--- config.mk ---
export PLATFORM = asap7
export DESIGN_NAME = serial_adder_ctrl
export DESIGN_NICKNAME = d
export VERILOG_FILES = /design/src/rtl/serial_adder_ctrl.sv
export SDC_FILE = /design/constraint.sdc
export NUM_CORES = 1
export LEC_CHECK = 0
export ABC_AREA = 1
export BUFFER_PORTS_ARGS = -buffer_cell BUFx3_ASAP7_75t_R
export CORE_MARGIN = 1
export CORE_UTILIZATION = 25
export CORNER = WC
export DETAILED_ROUTE_END_ITERATION = 7
export HOLD_SLACK_MARGIN = 3.0
export PLACE_DENSITY = 0.43
export SLEW_MARGIN = 20
export SYNTH_ARGS = -nofsm -noshare
export SYNTH_HDL_FRONTEND = slang
export SYNTH_SLANG_ARGS = --single-unit
--- constraint.sdc ---
# times in ps, capacitances in fF
create_clock -name clk -period 380 [get_ports clk]
set_input_delay 0 -clock clk [delete_from_list [all_inputs] [get_ports clk]]
set_output_delay 0 -clock clk [all_outputs]
set_load 2 [all_outputs]
--- src/rtl/serial_adder_ctrl.sv ---
// ============================================================================
//  Module      : serial_adder_ctrl (with helper half_adder_dataflow)
//  Description : Bit-serial WIDTH-bit adder with a start/ready/busy/done
//                handshake. A single full-adder cell is reused once per bit.
//                The cell is built from two half adders and an OR gate. The
//                carry is held in a flop between bits.
//  Ports       : clk       - system clock, rising-edge active
//                rst_n     - asynchronous active-low reset
//                start     - request, accepted on an edge where ready=1
//                a, b      - operands, sampled on the accepting edge only
//                sub       - (SERIAL_ADDER_SUB_EN only) 1 = compute a-b
//                ready     - block can accept start (IDLE or DONE)
//                busy      - serial operation in progress (RUN)
//                done      - one-cycle pulse, result valid
//                sum       - result, held until the next result lands
//                carry_out - final MSB carry (no-borrow flag when subtracting)
//  Options     : define SERIAL_ADDER_SUB_EN to add the sub port
//  Revision    : 1.0 - initial release
// ============================================================================
`default_nettype none

module half_adder_dataflow (
    input  logic x,
    input  logic y,
    output logic s,
    output logic c
);
    assign s = x ^ y;
    assign c = x & y;
endmodule

module serial_adder_ctrl #(
    parameter int WIDTH = 8
) (
    input  logic             clk,
    input  logic             rst_n,
    input  logic             start,
    input  logic [WIDTH-1:0] a,
    input  logic [WIDTH-1:0] b,
`ifdef SERIAL_ADDER_SUB_EN
    input  logic             sub,
`endif
    output logic             ready,
    output logic             busy,
    output logic             done,
    output logic [WIDTH-1:0] sum,
    output logic             carry_out
);

    localparam int CNT_W = $clog2(WIDTH);
    localparam logic [CNT_W-1:0] C_LAST_BIT = CNT_W'(WIDTH - 1);

    typedef enum logic [1:0] {
        S_IDLE = 2'd0,
        S_RUN  = 2'd1,
        S_DONE = 2'd2
    } state_t;

    state_t           state_q, state_d;
    logic [WIDTH-1:0] a_sh_q, a_sh_d;
    logic [WIDTH-1:0] b_sh_q, b_sh_d;
    logic [WIDTH-1:0] res_q, res_d;
    logic [WIDTH-1:0] sum_q, sum_d;
    logic [CNT_W-1:0] cnt_q, cnt_d;
    logic             c_q, c_d;
    logic             carry_q, carry_d;
    logic             ready_q, ready_d;
    logic             busy_q, busy_d;
    logic             done_q, done_d;

    // Single full-adder cell: two half adders, OR merges their carries.
    logic w_s0, w_c0, w_bit, w_c1, w_cout;

    half_adder_dataflow u_ha0 (.x(a_sh_q[0]), .y(b_sh_q[0]), .s(w_s0),  .c(w_c0));
    half_adder_dataflow u_ha1 (.x(w_s0),      .y(c_q),       .s(w_bit), .c(w_c1));
    assign w_cout = w_c0 | w_c1;

    // Operand B load value and carry seed. Subtraction is a + ~b + 1.
    logic [WIDTH-1:0] w_b_load;
    logic             w_c_init;
`ifdef SERIAL_ADDER_SUB_EN
    assign w_b_load = sub ? ~b : b;
    assign w_c_init = sub;
`else
    assign w_b_load = b;
    assign w_c_init = 1'b0;
`endif

    always_comb begin
        state_d = state_q;
        a_sh_d  = a_sh_q;
        b_sh_d  = b_sh_q;
        res_d   = res_q;
        sum_d   = sum_q;
        cnt_d   = cnt_q;
        c_d     = c_q;
        carry_d = carry_q;
        done_d  = 1'b0;

        case (state_q)
            // DONE accepts a new request exactly like IDLE (back-to-back).
            S_IDLE, S_DONE: begin
                if (start) begin
                    a_sh_d  = a;
                    b_sh_d  = w_b_load;
                    c_d     = w_c_init;
                    cnt_d   = '0;
                    state_d = S_RUN;
                end else begin
                    state_d = S_IDLE;
                end
            end
            S_RUN: begin
                a_sh_d = a_sh_q >> 1;
                b_sh_d = b_sh_q >> 1;
                c_d    = w_cout;
                // Result assembled LSB-first by shifting in from the top.
                res_d  = {w_bit, res_q[WIDTH-1:1]};
                cnt_d  = cnt_q + CNT_W'(1);
                if (cnt_q == C_LAST_BIT) begin
                    // Visible result only moves here, so the previous
                    // answer stays readable for the whole RUN phase.
                    sum_d   = {w_bit, res_q[WIDTH-1:1]};
                    carry_d = w_cout;
                    cnt_d   = '0;
                    done_d  = 1'b1;
                    state_d = S_DONE;
                end
            end
            default: state_d = S_IDLE;
        endcase

        // Handshake outputs are registered copies decoded from next state.
        ready_d = (state_d != S_RUN);
        busy_d  = (state_d == S_RUN);
    end

    always_ff @(posedge clk or negedge rst_n) begin
        if (!rst_n) begin
            state_q <= S_IDLE;
            a_sh_q  <= '0;
            b_sh_q  <= '0;
            res_q   <= '0;
            sum_q   <= '0;
            cnt_q   <= '0;
            c_q     <= 1'b0;
            carry_q <= 1'b0;
            ready_q <= 1'b1;
            busy_q  <= 1'b0;
            done_q  <= 1'b0;
        end else begin
            state_q <= state_d;
            a_sh_q  <= a_sh_d;
            b_sh_q  <= b_sh_d;
            res_q   <= res_d;
            sum_q   <= sum_d;
            cnt_q   <= cnt_d;
            c_q     <= c_d;
            carry_q <= carry_d;
            ready_q <= ready_d;
            busy_q  <= busy_d;
            done_q  <= done_d;
        end
    end

    assign ready     = ready_q;
    assign busy      = busy_q;
    assign done      = done_q;
    assign sum       = sum_q;
    assign carry_out = carry_q;

endmodule

`default_nettype wire

==> out/results.ini, run 1 <==
[power]
powerDensity_nw_per_um2=12550
peakVddDrop_mv=4.136
switching_power_mw=0.2193
clkPwrFrac_pct=12.6
p_sw_share_pct=42.21
intPower_mw=0.2999
power_frac_seq_pct=32.9
power.total_mw=0.5195
leakage_nw=356.9
power_frac_comb_pct=54.5

[placement]
dp_cells=346
hpwl_um=367.3
place_congestion=0.5041
io_buffer_count=30

[route]
routed_wl_um=541
ant_nets=0
post_drt_wl_per_cell_um=1.323
m4_length_um=28
wl_m3_um=264
vias=2015
drc=0
top_layer=M5
firstDrtPassIters=4
detail_route.iter0.violations=44
wl_m2_um=239
avgViaCountPerCell=4.927

[grt]
grt_overflow=0
grt_use_total_pct=4.215
grt_max_degree=30
grt_pass1_wl_um=908
grt_pass1_vias=1999

[clock_network]
cts_tree=done
cts_inserted_buffers=5
insertion_delay_ps=80
cts-root-buf=BUFx4
postCtsHoldBufs=55
cts_setup_buffers=0
cts_resized=0
ctsLongestPathBuffers=2
cts.sinks=39
clkTransAtPathRegs_ps=36
cts_max_level=2

[worst_setup_path]
crit_arrival_ps=409
setup.worst_path.class=register to register
crit_fanout=5
ff2ff_path_depth=5
critPathRequiredTime_ps=436
worstSetupEndpointType=register
reg2reg_to=a_sh_q[7]
start_kind=register
reg2reg_slack_ps=27
r2r-start=busy

[floorplan]
die_area_sq_um=168.4
ios=31
initial_utilization_pct=25.57
rows=40
die_w_um=12.98
core_area_sq_um=117.8
die_h_um=12.98

[sta]
rsz0062_at_grt=false
fmax_mhz=2834
finalHoldViolCount=0
slew_viol_final=0
maxSlewHeadroom_pct=34.33
period_minus_slack_ps=352.9
tns_ps=0
setup_viol=0
whs_ps=7.860
skew_ps=4.790
fin_crit_sh_pct=92.87
worst_pin_slew_ps=210.2

[layout]
areaGrowthSynthToFinish_pct=37.42
drive_gt1_share_pct=36.47
diodes=0
layout_commonest_cell=BUFx2
fillCellCount=618
fin_nets=348
layout_common_cells=BUFx2 (62), INVx1 (40), DFFASRHQNx1 (39), TIEHIx1 (39), NAND2x1 (34)
final_cells=409

[synth]
yosysWarnings=1
ys_seq_area_share_pct=49.08
syn_area_sq_um=30.12
synth.distinct_cells=24
yosysTopAreaCellShare_pct=49.08
synth_top_cell_by_area=DFFASRHQNx1
synthCells=198
synth-seq-cells=39
syn_avg_cell_area_sq_um=0.1521
synth_area_leaders=DFFASRHQNx1 (49%), NAND2x1 (9.9%), AOI22x1 (6.8%), INVx1 (5.8%), NAND3x1 (5.3%)

[min_path]
hp-class=primary input to async pin

[status]
outcome=complete, no violations

[flow_run]
drv_cap=0

-- area by class of cell --
| class | instances | area [sq um] | area share (%) |
|---|---|---|---|
| Inverter | 43 | 1.954 | 4.720 |
| Tie cell | 39 | 1.706 | 4.121 |
| Sequential cell | 39 | 14.78 | 35.72 |
| Timing Repair Buffer | 95 | 7.450 | 18.00 |
| Clock buffer | 8 | 0.9331 | 2.254 |
| Multi-Input combinational cell | 105 | 12.23 | 29.55 |
| Tap cell | 80 | 2.333 | 5.636 |
-- registers in the layout, summed over array words and instances, names as in the netlist --
signal / count
cnt_q: 3
carry_out: 1
ready: 1
c_q: 1
b_sh_q: 8
res_q: 7
done: 1
sum: 8
a_sh_q: 8
busy: 1
-- through the flow --
stage,util (%),cell area (sq um),setup slack (ps)
5_1_grt,35.14,41.39,15.12
4_1_cts,35.14,41.39,25.62
3_3_place_gp,30.94,36.45,38.56
3_5_place_dp,30.94,36.45,33.29
2_1_floorplan,-,31.78,23.31
6_report,35.14,41.39,27.09
-- critical path, stage by stage (launching register included) --
cell	delay, ps
DFFASRHQNx1	131
NAND2x2	40
BUFx2	54
NAND2x1	41
OAI22x1	28
BUFx2	33
-- layer usage --
layer / GRT usage, % / vias up
M1: - / 823
M2: 9.677 / 1127
M3: 8.527 / 50
M4: 1.627 / 15
M5: 0.7662 / 0
M6: 0 / 0
M7: 0 / -
-- cells by family after synthesis --
family                     Yosys count  share of synthesized area (%)
adders and majority gates            1                         0.6776
xor gates and xnor gates             1                         0.5324
other                                1                         0.1452
buffers and inverters               53                          10.16
and+or+nand+nor                     67                          24.44
DFF                                 39                          49.08
AOI/OAI and AO/OA                   36                          14.96
-- power by group through the flow --
stage	clock network [mW]	registers (mW)	logic [mW]
finish	0.0654	0.171	0.283
global route	0.0698	0.173	0.302
CTS	0.0669	0.171	0.288
detailed placement	0	0.174	0.263
global placement	0	0.174	0.263
floorplan	0	0.168	0.233
-- worst max path at each step --
stage                      to  start  cells after the start
floorplan           a_sh_q[0]   busy                      6
global placement    a_sh_q[0]   busy                      5
detailed placement  a_sh_q[0]   busy                      5
CTS                 a_sh_q[7]   busy                      5
global route        a_sh_q[3]   busy                      5
finish              a_sh_q[7]   busy                      5
-- cells in the mapped netlist --
library cell and count:
AO21x1 7, OAI21x1 9, INVx1 40, NOR2x1 10, BUFx3 5, FAx1 1, NOR3x1 1, AOI21x1 1
DFFASRHQNx1 39, BUFx6f 1, NOR2x2 2, BUFx12f 1, TIEHIx1 1, BUFx2 2, NAND2x2 10, OAI22x1 4
NAND3x1 10, OA21x2 1, INVx2 2, BUFx5 1, NAND2x1 34, INVx4 1, XNOR2x2 1, AOI22x1 14
Power figures use the tool's default switching activity.
==> run 2, diff against run 1 <==
--- a/config.mk
+++ b/config.mk
@@ -5,7 +5,6 @@
 export SDC_FILE = /design/constraint.sdc
 export NUM_CORES = 1
 export LEC_CHECK = 0
-export ABC_AREA = 1
 export BUFFER_PORTS_ARGS = -buffer_cell BUFx3_ASAP7_75t_R
 export CORE_MARGIN = 1
 export CORE_UTILIZATION = 25
==> out/results.ini, run 2 <==
[status]
outcome=complete, no violations  ; unchanged

[floorplan]
ios=31  ; unchanged
die_h_um=12.42  ; was 12.98 um
die_area_sq_um=154.3  ; was 168.4 sq um
die_w_um=12.42  ; was 12.98 um
core_area_sq_um=106.4  ; was 117.8 sq um
rows=38  ; was 40
initial_utilization_pct=25.52  ; was 25.57%

[flow_run]
drv_cap=0  ; unchanged

[power]
power_frac_comb_pct=46.6  ; was 54.5%
leakage_nw=334.1  ; was 356.9 nW
switching_power_mw=0.1702  ; was 0.2193 mW
powerDensity_nw_per_um2=12270  ; was 12550 nW/um^2
clkPwrFrac_pct=12.5  ; was 12.6%
intPower_mw=0.2937  ; was 0.2999 mW
p_sw_share_pct=36.67  ; was 42.21%
power_frac_seq_pct=41.0  ; was 32.9%
peakVddDrop_mv=3.948  ; was 4.136 mV

[placement]
place_area_sq_um=32.70  ; was 36.45 sq um
io_buffer_count=30  ; unchanged
hpwl_um=338.4  ; was 367.3 um
place_congestion=0.5016  ; was 0.5041
place_ws_ps=48.74  ; was 33.29 ps

[sta]
setup_viol=0  ; unchanged
maxSlewHeadroom_pct=56.97  ; was 34.33%
worst_pin_slew_ps=137.7  ; was 210.2 ps
tns_ps=0  ; unchanged
skew_ps=9.150  ; was 4.790 ps
fmax_mhz=2754  ; was 2834 MHz
finalWorstSetupSlack_ps=16.86  ; was 27.09 ps
finalHoldViolCount=0  ; unchanged
slew_viol_final=0  ; unchanged
period_minus_slack_ps=363.1  ; was 352.9 ps
fin_crit_sh_pct=95.56  ; was 92.87%
rsz0062_at_grt=false  ; unchanged
whs_ps=21.94  ; was 7.860 ps

[grt]
grt_max_degree=40  ; was 30
grt_pass1_vias=1911  ; was 1999
grt_pass1_wl_um=856  ; was 908 um
grt_overflow=0  ; unchanged
grt_use_total_pct=4.339  ; was 4.215%

[worst_setup_path]
crit_fanout=20  ; was 5
start_kind=register  ; unchanged
worstSetupEndpointType=register  ; unchanged
setup.worst_path.class=register to register  ; unchanged
crit_arrival_ps=416  ; was 409 ps
critPathRequiredTime_ps=433  ; was 436 ps

[synth]
syn_area_sq_um=27.15  ; was 30.12 sq um
yosysWarnings=1  ; unchanged
synthCells=169  ; was 198
synth_top_cell_by_area=DFFASRHQNx1  ; unchanged
synth_most_common_cell=DFFASRHQNx1  ; was INVx1
async_reset_ff_share_pct=100.0  ; unchanged
synth.distinct_cells=24  ; unchanged
synth_area_leaders=DFFASRHQNx1 (54%), AO221x1 (7.5%), AND3x1 (7.1%), AOI21x1 (6.9%), INVx1 (5.2%)  ; was DFFASRHQNx1 (49%), NAND2x1 (9.9%), AOI22x1 (6.8%), INVx1 (5.8%), NAND3x1 (5.3%)
ys_seq_area_share_pct=54.46  ; was 49.08%
synth_top_flop_cell=DFFASRHQNx1  ; unchanged
syn_avg_cell_area_sq_um=0.1606  ; was 0.1521 sq um
synth_commonest_cells=DFFASRHQNx1 (39), INVx1 (32), AND3x1 (22)  ; was INVx1 (40), DFFASRHQNx1 (39), NAND2x1 (34)
yosysTopAreaCellShare_pct=54.46  ; was 49.08%
synth-seq-cells=39  ; unchanged

[clock_network]
cts_tree=done  ; unchanged
cts_max_level=2  ; unchanged
clkTransAtPathRegs_ps=55  ; was 36 ps
ctsLongestPathBuffers=2  ; unchanged
cts_inserted_buffers=5  ; unchanged
cts-root-buf=BUFx2  ; was BUFx4
insertion_delay_ps=80  ; about the same
cts.sinks=39  ; unchanged

[layout]
drive_gt1_share_pct=38.10  ; was 36.47%
layout_commonest_cell=BUFx2  ; unchanged
layout_common_cells=BUFx2 (66), DFFASRHQNx1 (39), TIEHIx1 (39)  ; was BUFx2 (62), INVx1 (40), DFFASRHQNx1 (39), TIEHIx1 (39), NAND2x1 (34)
diodes=0  ; unchanged
final_area_sq_um=37.82  ; was 41.39 sq um
areaGrowthSynthToFinish_pct=39.31  ; was 37.42%
fin_nets=313  ; was 348

[route]
avgViaCountPerCell=5.414  ; was 4.927
firstDrtPassIters=3  ; was 4
vias=2003  ; was 2015
ant_nets=0  ; unchanged
routed_wl_um=521  ; was 541 um
post_drt_wl_per_cell_um=1.408  ; was 1.323 um
drc=0  ; unchanged
detail_route.iter0.violations=66  ; was 44

[min_path]
hp-class=primary input to register  ; was primary input to async pin

[run 2: changes by cell type in the layout (fill, tap and decap cells not counted), moves of 5 or more]
cell / change
BUFx4: -5
AO221x1: +14
NOR2x1: -9
OAI21x1: -8
AO21x1: -6
NAND2x1: -32
INVx1: -8
AOI22x1: -14
NAND3x1: -10
NAND2x2: -10
AND4x1: +9
AOI21x1: +15
AND3x1: +22
[run 2: critical path, stage by stage (launching register included)]
cell	delay [ps]
DFFASRHQNx1	131
NAND2x1	35
OA21x2	80
AO32x1	59
BUFx2	29
[run 2: power groups by stage]
stage	sequential (mW)	combinational [mW]	clock [mW]
global placement	0.194	0.201	0
finish	0.190	0.216	0.0580
detailed placement	0.194	0.201	0
CTS	0.191	0.214	0.0600
floorplan	0.189	0.175	0
global route	0.193	0.231	0.0626
[run 2: path summary, 6_finish.rpt]
| check | from | end | slack (ps) | cells after the start |
|---|---|---|---|---|
| min in group asynchronous | rst_n | sum[4] | 28 | 6 |
| setup / recovery | busy | b_sh_q[7] | 17 | 4 |
| max in group asynchronous | rst_n | ready | 284 | 6 |
| hold reg to reg | res_q[1] | res_q[1] | 82 | 1 |
| hold / removal | start | a_sh_q[7] | 22 | 4 |
| setup reg to reg | busy | b_sh_q[7] | 17 | 4 |
[run 2: kinds of logic after synthesis]
group	share of synthesized area, %
AOI/OAI and AO/OA	20.95
adders and majority gates	0.7519
other	0.1611
buffers and inverters	10.90
and+or+nand+nor	12.78
DFF	54.46
[run 2: layout make-up]
class                   instances  area (sq um)
fillers                       570         68.56
flip-flops and latches         39         14.78
multi-input cells              80         9.360
repair buffers                 94         7.392
well taps                      76         2.216
tie cells                      39         1.706
inverters                      34         1.545
clock buffers                   7        0.7436
clock inverters                 1       0.07290
[run 2: through the flow]
stage               power [mW]  instances  utilization, %
finish                  0.4642        370           35.55
global route            0.4866        370           35.55
CTS                     0.4642        366           35.28
detailed placement      0.3950        304           30.74
global placement        0.3947        304           30.74
floorplan               0.3638        207               -
[run 2: metal layers]
| layer | part of all wire [%] | vias to the layer above | GRT usage (%) | wire length, um |
|---|---|---|---|---|
| M7 | 0 | - | 0 | 0 |
| M6 | 0 | 0 | 0 | 0 |
| M5 | 5.2 | 0 | 1.905 | 27 |
| M4 | 5.2 | 25 | 1.395 | 27 |
| M3 | 48 | 59 | 7.941 | 248 |
| M2 | 42 | 1131 | 10.19 | 218 |
| M1 | - | 788 | - | - |
[run 2: repair_timing]
| item | 4_1_cts | 5_1_grt |
|---|---|---|
| setup endpoints to repair | 0 | 1 |
| endpoints found under the hold margin | 57 | 0 |
| hold buffers | 54 | 0 |
| setup buffers | 0 | 4 |
==> run 3, diff against run 2 <==
--- a/config.mk
+++ b/config.mk
@@ -6,12 +6,14 @@
 export NUM_CORES = 1
 export LEC_CHECK = 0
 export BUFFER_PORTS_ARGS = -buffer_cell BUFx3_ASAP7_75t_R
+export CELL_PAD_IN_SITES_DETAIL_PLACEMENT = 0
+export CELL_PAD_IN_SITES_GLOBAL_PLACEMENT = 1
 export CORE_MARGIN = 1
 export CORE_UTILIZATION = 25
 export CORNER = WC
 export DETAILED_ROUTE_END_ITERATION = 7
 export HOLD_SLACK_MARGIN = 3.0
-export PLACE_DENSITY = 0.43
+export PLACE_DENSITY = 0.5
 export SLEW_MARGIN = 20
 export SYNTH_ARGS = -nofsm -noshare
 export SYNTH_HDL_FRONTEND = slang
==> out/results.ini, run 3 (synthesized netlist as in run 2, its figures left out) <==
[power]
clkPwrFrac_pct=11.7  ; was 12.5%
power_frac_seq_pct=41.4  ; was 41.0%
intPower_mw=0.2874  ; was 0.2937 mW
p_sw_share_pct=37.04  ; was 36.67%
power.total_mw=0.4570  ; was 0.4642 mW
powerDensity_nw_per_um2=12170  ; was 12270 nW/um^2
power_frac_comb_pct=46.9  ; was 46.6%
leakage_nw=329.3  ; was 334.1 nW
switching_power_mw=0.1693  ; was 0.1702 mW
peakVddDrop_mv=2.736  ; was 3.948 mV

[floorplan]
rows=38  ; unchanged
die_h_um=12.42  ; unchanged
core_area_sq_um=106.4  ; unchanged
ios=31  ; unchanged
die_w_um=12.42  ; unchanged
die_area_sq_um=154.3  ; unchanged
initial_utilization_pct=25.52  ; unchanged

[sta]
finalHoldViolCount=0  ; unchanged
fmax_mhz=2740  ; was 2754 MHz
rsz0062_at_grt=false  ; unchanged
whs_ps=21.24  ; was 21.94 ps
skew_ps=7.561  ; was 9.150 ps
setup_viol=0  ; unchanged
worst_pin_slew_ps=135.1  ; was 137.7 ps
tns_ps=0  ; unchanged
slew_viol_final=0  ; unchanged
period_minus_slack_ps=365.0  ; was 363.1 ps
maxSlewHeadroom_pct=57.79  ; was 56.97%
fin_crit_sh_pct=96.05  ; was 95.56%
finalWorstSetupSlack_ps=15.00  ; was 16.86 ps

[route]
avgViaCountPerCell=5.644  ; was 5.414
post_drt_wl_per_cell_um=1.457  ; was 1.408 um
firstDrtPassIters=4  ; was 3
detail_route.iter0.violations=52  ; was 66
routed_wl_um=536  ; was 521 um
drc=0  ; unchanged
ant_nets=0  ; unchanged
vias=2077  ; was 2003

[clock_network]
cts-root-buf=BUFx2  ; unchanged
cts_tree=done  ; unchanged
insertion_delay_ps=79  ; was 80 ps
cts_max_level=2  ; unchanged
ctsLongestPathBuffers=2  ; unchanged
cts_inserted_buffers=5  ; unchanged
cts.sinks=39  ; unchanged
cts_setup_buffers=0  ; unchanged
clkTransAtPathRegs_ps=55  ; about the same

[worst_setup_path]
ff2ff_path_depth=4  ; unchanged
crit_cells=4  ; unchanged
cp_slowest_cell=DFFASRHQNx1  ; unchanged
cp_cell_sequence=NAND2x1, OA21x2, AO32x1, BUFx2  ; unchanged
setup.worst_path.class=register to register  ; unchanged
worstSetupEndpointType=register  ; unchanged
crit_fanout=20  ; unchanged
slowest_delay_ps=133  ; was 131 ps
cp_top_family=compound AO/OA/AOI/OAI gates  ; unchanged
crit_arrival_ps=419  ; was 416 ps
path_buf_inv=1  ; unchanged
critPathRequiredTime_ps=434  ; was 433 ps
start_kind=register  ; unchanged

[layout]
areaGrowthSynthToFinish_pct=38.35  ; was 39.31%
regArea_sq_um=14.78  ; unchanged
diodes=0  ; unchanged
layout_common_cells=BUFx2 (67), DFFASRHQNx1 (39), TIEHIx1 (39)  ; was BUFx2 (66), DFFASRHQNx1 (39), TIEHIx1 (39)
final_cells=368  ; was 370
layout_commonest_cell=BUFx2  ; unchanged
final_area_sq_um=37.56  ; was 37.82 sq um
drive_gt1_share_pct=37.67  ; was 38.10%
multi_input_area_sq_um=9.360  ; unchanged
fin_nets=311  ; was 313
fillCellCount=562  ; was 570
finish.utilization_pct=35.31  ; was 35.55%

[grt]
grt_pass1_vias=1971  ; was 1911
grt_use_total_pct=4.559  ; was 4.339%
grt_max_degree=40  ; unchanged
grt_pass1_wl_um=898  ; was 856 um
grt_overflow=0  ; unchanged

[placement]
place_area_sq_um=32.83  ; was 32.70 sq um
dp_cells=306  ; was 304
place_congestion=0.4888  ; was 0.5016
hpwl_um=341.7  ; was 338.4 um
place_ws_ps=46.56  ; was 48.74 ps
io_buffer_count=30  ; unchanged

[min_path]
whs_path_depth=5  ; was 4
hp-class=primary input to register  ; unchanged

[status]
outcome=complete, no violations  ; unchanged

[flow_run]
drv_cap=0  ; unchanged

run 3: worst paths after layout:
check	from	slack, ps	to
worst max-delay path	busy	15	a_sh_q[7]
worst min-delay path	b[7]	21	b_sh_q[7]
worst max register to register	busy	15	a_sh_q[7]
worst min register to register	sum[4]	82	sum[4]
max in group asynchronous	rst_n	279	ready
min in group asynchronous	rst_n	27	b_sh_q[6]
run 3: metal layers:
metal	GRT usage (%)	vias to the layer above	wire length, um
M1	-	784	-
M2	9.911	1167	200
M3	9.288	99	276
M4	1.316	27	35
M5	1.769	0	23
M6	0	0	0
M7	0	-	0
run 3: final cells by class:
cell class | instances | area share, %
clock buffers | 8 | 1.902
well taps | 76 | 5.901
multi-input cells | 80 | 24.92
inverters | 34 | 4.115
repair buffers | 92 | 19.25
tie cells | 39 | 4.542
flip-flops and latches | 39 | 39.36
run 3: power by group through the flow:
stage	Clock, mW	Sequential (mW)	Combinational, mW
CTS	0.0551	0.189	0.217
finish	0.0535	0.189	0.214
floorplan	0	0.189	0.175
global route	0.0579	0.192	0.229
global placement	0	0.192	0.205
detailed placement	0	0.193	0.205
run 3: tightest hold or removal path: stages:
cell and delay [ps]:
BUFx2 23, BUFx3 24, BUFx2 26, AO32x1 33, BUFx2 27
run 3: timing repair:
| item | in CTS | in global routing |
|---|---|---|
| endpoints found under the setup margin | 0 | 0 |
| hold buffers | 53 | 1 |
| hold endpoints to repair | 55 | 5 |
